### config.mk
export PLATFORM = asap7
export DESIGN_NAME = bkm_e_iter
export DESIGN_NICKNAME = d
export VERILOG_FILES = /design/src/rtl/bkm_pkg.sv /design/src/rtl/multiply_by_d.sv /design/src/rtl/bkm_e_iter.sv
export SDC_FILE = /design/constraint.sdc
export NUM_CORES = 1
export LEC_CHECK = 0
export ABC_CLOCK_PERIOD_IN_PS = 910
export BUFFER_PORTS_ARGS = -buffer_cell BUFx2_ASAP7_75t_R
export CAP_MARGIN = 20
export CORE_AREA = 1 1 17.1 17.3
export CORNER = BC
export CTS_CLUSTER_SIZE = 28
export DETAILED_ROUTE_END_ITERATION = 12
export DIE_AREA = 0 0 18.1 18.3
export PLACE_DENSITY_LB_ADDON = 0.3
export SKIP_CTS_REPAIR_TIMING = 1
export SLEW_MARGIN = 20
export SYNTH_ARGS = -nofsm -noshare
export SYNTH_HDL_FRONTEND = slang
export SYNTH_HIERARCHICAL = 1
export SYNTH_MINIMUM_KEEP_SIZE = 0
export SYNTH_SLANG_ARGS = --single-unit
### constraint.sdc
# times in ps, capacitances in fF
create_clock -name clk -period 910 [get_ports clk]
set_clock_uncertainty 5 [all_clocks]
set_input_delay 182 -clock clk [delete_from_list [all_inputs] [get_ports clk]]
set_output_delay 182 -clock clk [all_outputs]
set_load 1 [all_outputs]
### src/rtl/bkm_pkg.sv
// Shared definitions for the BKM E-mode iteration datapath: digit codes,
// Q-format constants and the controller state encoding.
package bkm_pkg;

  localparam logic [1:0] D_POS  = 2'b01;
  localparam logic [1:0] D_ZERO = 2'b00;
  localparam logic [1:0] D_NEG  = 2'b11;
  localparam logic [1:0] D_RSV  = 2'b10;

  // Q2.(W-2): two integer bits, the rest fraction.
  localparam int Q_INT_BITS = 2;

  function automatic int q_frac_bits(input int w);
    return w - Q_INT_BITS;
  endfunction

  typedef enum logic [1:0] {
    ST_IDLE = 2'd0,
    ST_ITER = 2'd1,
    ST_DONE = 2'd2
  } bkm_state_e;

endpackage

### src/rtl/multiply_by_d.sv
// Complex product d*E for a digit d = d_x + j*d_y with components in {-1,0,+1};
// reserved component codes contribute zero. Results truncate to W bits.
module multiply_by_d
  import bkm_pkg::*;
#(
  parameter int W = 16
) (
  input  logic [W-1:0] x,
  input  logic [W-1:0] y,
  input  logic [1:0]   d_x,
  input  logic [1:0]   d_y,
  output logic [W-1:0] re,
  output logic [W-1:0] im
);

  function automatic logic [W-1:0] term(input logic [1:0] code, input logic [W-1:0] v);
    case (code)
      D_POS:   return v;
      D_NEG:   return -v;
      default: return '0;
    endcase
  endfunction

  assign re = term(d_x, x) - term(d_y, y);
  assign im = term(d_x, y) + term(d_y, x);

endmodule

### src/rtl/bkm_e_iter.sv
// Digit-serial BKM E-mode iteration: E <= E + (d*E) >>> n for n = 1..N,
// one accepted digit per cycle, result held until the consumer takes it.
module bkm_e_iter
  import bkm_pkg::*;
#(
  parameter int W = 16,
  parameter int N = 12,
  localparam int NW = $clog2(N + 1)
) (
  input  logic          clk,
  input  logic          rst,
  input  logic          start,
  input  logic [W-1:0]  x0,
  input  logic [W-1:0]  y0,
  input  logic          d_valid,
  input  logic [1:0]    d_x,
  input  logic [1:0]    d_y,
  output logic          d_ready,
  output logic [W-1:0]  x_res,
  output logic [W-1:0]  y_res,
  output logic          res_valid,
  input  logic          res_ready,
  output logic          busy,
  output logic [NW-1:0] n_idx,
  output logic          d_err
);

  bkm_state_e state_q, state_d;

  logic [W-1:0]        e_x, e_y;
  logic [W-1:0]        prod_re, prod_im;
  logic signed [W-1:0] sh_re, sh_im;
  logic                accept, last, rsv;

  multiply_by_d #(.W(W)) u_mul (
    .x  (e_x),
    .y  (e_y),
    .d_x(d_x),
    .d_y(d_y),
    .re (prod_re),
    .im (prod_im)
  );

  assign sh_re  = $signed(prod_re) >>> n_idx;
  assign sh_im  = $signed(prod_im) >>> n_idx;
  assign accept = (state_q == ST_ITER) && d_valid;
  assign last   = (n_idx == NW'(N));
  assign rsv    = (d_x == D_RSV) || (d_y == D_RSV);

  always_comb begin
    state_d = state_q;
    case (state_q)
      ST_IDLE: if (start)          state_d = ST_ITER;
      ST_ITER: if (accept && last) state_d = ST_DONE;
      ST_DONE: if (res_ready)      state_d = ST_IDLE;
      default:                     state_d = ST_IDLE;
    endcase
  end

  always_ff @(posedge clk) begin
    if (rst) begin
      state_q <= ST_IDLE;
      e_x     <= '0;
      e_y     <= '0;
      n_idx   <= '0;
      d_err   <= 1'b0;
    end else begin
      state_q <= state_d;
      case (state_q)
        ST_IDLE: if (start) begin
          e_x   <= x0;
          e_y   <= y0;
          n_idx <= NW'(1);
          d_err <= 1'b0;
        end
        ST_ITER: if (accept) begin
          e_x <= e_x + sh_re;
          e_y <= e_y + sh_im;
          // Index parks at N in DONE so it never overflows NW bits.
          if (!last) n_idx <= n_idx + NW'(1);
          if (rsv)   d_err <= 1'b1;
        end
        ST_DONE: if (res_ready) n_idx <= '0;
        default: ;
      endcase
    end
  end

  assign d_ready   = (state_q == ST_ITER);
  assign res_valid = (state_q == ST_DONE);
  assign busy      = (state_q == ST_ITER) || (state_q == ST_DONE);
  assign x_res     = e_x;
  assign y_res     = e_y;

endmodule

==> results.ini <==
[floorplanning]
die_w_microns=18.1
dieArea_sq_um=331
ioPinCount=81
rows=60
start_util_pct=58.7
core_area_sq_um=260
die_h_microns=18.3

[place]
place_ws_ps=93.7
gp_congestion=0.604
portBuffers=80
dp_hpwl_mm=2.99
place_inst=1472

[cells_and_area]
diodes=0
layout_commonest_cell=OA21x2
post-route-util_pct=60.2
drive_gt1_share_pct=49.9
fin_nets=1404
synthToLayoutAreaGrowth_pct=2.45
final_cell_mix=OA21x2 (130), INVx1 (117), OA211x2 (94)
final_cells=1480

[critical_path]
reg2reg_depth=24
crit_top_cell=OA21x2
rrSetupSlack_ps=192
path_delay_family=compound AO/OA/AOI/OAI gates
worstPathArrival_ps=807
critPathSlowestCell=BUFx2
r2r_start=x_res[1]$_SDFFE_PP0P_
r2r-end=y_res[12]$_SDFFE_PP0P_
worstSetupPathType=in2reg
crit_end=x_res[10]$_SDFFE_PP0P_
worst_setup_path_start_kind=primary input
slowest_delay_ps=51
cp-startpoint=d_y[1]
path_max_fanout=38
cp_num_cells=25
cp_num_buf_inv=3
required_ps=941
crit_path_end_kind=register

[clock_network]
clk_pin_slew_ps=20
cts_tree=done
cts.sinks=39
cts_root_buffer=BUFx4
h-tree-depth=2
cts.path.max_buffers=2
numCtsBuffers=5
clk_latency_ps=44

[synth]
yosysUniqueCellTypes=51
syn-num-nets=1396
ys_seq_area_share_pct=7.45
synth_flop_cell=DFFHQNx1
synth_area_sq_um=153
ys_seq_elements=39
syn_inst=1351
syn_area_per_cell_sq_um=0.113
async_flop_share_pct=0
yosys_warnings=33

[routing]
wl_m4_microns=445
m3RoutedLength_mm=1.88
avgViaCountPerCell=8.75
drcViolationCount=0
wl_per_cell_microns=2.56
m2_length_mm=1.42
drt-initial-drc-count=314
vias=12950
first_pass_iters=4
routed_wirelength_mm=3.80
antenna_violating_nets_post_route=0

[power]
design_power_total_mw=0.985
p_leak_nw=110
peakVddDrop_mv=3.02
power.density_nw_per_um2=6300

[worst_hold_path]
hold_path_class=reg2reg

[grt]
grt_pass1_vias=11268
grt_pass1_wl_mm=5.80
grt_overflow=0
grt_max_degree=86
track_usage_pct=13.3

[timing]
rsz0062_at_grt=no
setup_tns_ps=0
setup_ws_ps=134
min_period_over_period_pct=85.3
finalHoldViolCount=0
tightestPinTransition_ps=206
setup_viol=0
slew_headroom_pct=35.5
finalMaxSlewViolations=0
fin_crit_ps=776
clock.fmax_mhz=1290

[outcome]
status=finished, final reports clean

[run]
drv_cap=0

-- worst register-to-register path, stage by stage (launching register included) --
cell      delay, ps
DFFHQNx1         52
INVx1            36
OR4x2            67
OR4x1            55
OR3x1            36
NAND2x1          12
XNOR2x2          25
AND2x2           19
XNOR2x2          30
OR3x1            22
OAI22x1          12
XNOR2x2          38
INVx1            29
OA211x2          33
OR3x1            28
AND3x1           20
OR3x1            29
FAx1             25
INVx1             9
OA211x2          25
OA31x2           20
OA211x2          30
OA211x2          27
AOI21x1           9
AO32x1           18
-- logic make-up after synthesis --
group	count (synthesis)	share of synthesized area, %
fa+ha+maj	30	2.77
xor+xnor	126	13.3
buf+inv	208	8.28
compound gates	476	39.4
flops	39	7.45
simple gates	472	28.8
-- cell usage after synthesis, types with 10 or more instances --
| master | n | share of area (%) |
|---|---|---|
| AND2x2 | 87 | 5.0 |
| AND3x1 | 47 | 2.7 |
| AND4x1 | 11 | 0.74 |
| AO211x2 | 13 | 2.0 |
| AO21x1 | 50 | 2.9 |
| AO221x1 | 23 | 2.2 |
| AO32x1 | 15 | 1.1 |
| AOI211x1 | 13 | 1.5 |
| AOI21x1 | 38 | 2.9 |
| BUFx2 | 67 | 3.2 |
| BUFx3 | 10 | 0.57 |
| BUFx6f | 10 | 0.96 |
| DFFHQNx1 | 39 | 7.5 |
| INVx1 | 117 | 3.4 |
| MAJx2 | 26 | 2.2 |
| NAND2x1 | 88 | 5.0 |
| NOR2x1 | 49 | 2.8 |
| NOR3x1 | 16 | 1.7 |
| OA211x2 | 94 | 7.2 |
| OA21x2 | 130 | 8.7 |
| OA31x2 | 26 | 3.7 |
| OAI21x1 | 24 | 1.8 |
| OR2x2 | 57 | 3.3 |
| OR3x1 | 75 | 4.3 |
| OR4x1 | 19 | 1.3 |
| OR5x1 | 12 | 0.92 |
| XNOR2x2 | 79 | 8.3 |
| XOR2x2 | 38 | 4.0 |
-- registers in the layout, indices dropped and copies added, names as in the netlist --
| register | flops |
|---|---|
| x_res | 16 |
| y_res | 16 |
| n_idx | 4 |
| state_q | 2 |
| d_err | 1 |
-- per-layer routing --
metal	global-route usage [%]	share of wire [%]	vias to the layer above
M7	0	0	-
M3	27.5	49	893
M1	-	-	4898
M4	2.61	12	70
M6	0	0	0
M5	1.66	1.4	0
M2	32.3	37	7089
-- layout make-up --
class	instances	area [sq um]
flip-flops and latches	39	11.4
fillers	1496	103
clock inverters	1	0.0729
repair buffers	89	6.62
inverters	120	5.31
well taps	120	3.50
multi-input cells	1104	129
clock buffers	7	0.860
-- how the worst min path moves through the flow --
| stage | endpoint | cells after the start | from | slack [ps] |
|---|---|---|---|---|
| 6_report | x_res[0]$_SDFFE_PP0P_ | 1 | x_res[0]$_SDFFE_PP0P_ | 35 |
| 4_1_cts | x_res[0]$_SDFFE_PP0P_ | 1 | x_res[0]$_SDFFE_PP0P_ | 35 |
| 3_3_place_gp | x_res[0]$_SDFFE_PP0P_ | 1 | x_res[0]$_SDFFE_PP0P_ | 35 |
| 3_5_place_dp | x_res[0]$_SDFFE_PP0P_ | 1 | x_res[0]$_SDFFE_PP0P_ | 35 |
| 5_1_grt | x_res[0]$_SDFFE_PP0P_ | 1 | x_res[0]$_SDFFE_PP0P_ | 36 |
| 2_1_floorplan | x_res[0]$_SDFFE_PP0P_ | 1 | x_res[0]$_SDFFE_PP0P_ | 33 |
-- power by group --
part | total [mW] | switching [mW] | internal [mW]
Clock | 0.0494 | 0.0256 | 0.0238
Combinational | 0.844 | 0.420 | 0.424
Sequential | 0.0922 | 0.0154 | 0.0768
-- per-stage QoR --
step	area, sq um	hold slack, ps
2_1_floorplan	153	33.0
3_3_place_gp	155	34.7
3_5_place_dp	155	34.6
4_1_cts	156	35.2
5_1_grt	156	36.0
6_report	156	35.2
No activity file was read; power rests on OpenSTA's default activity.
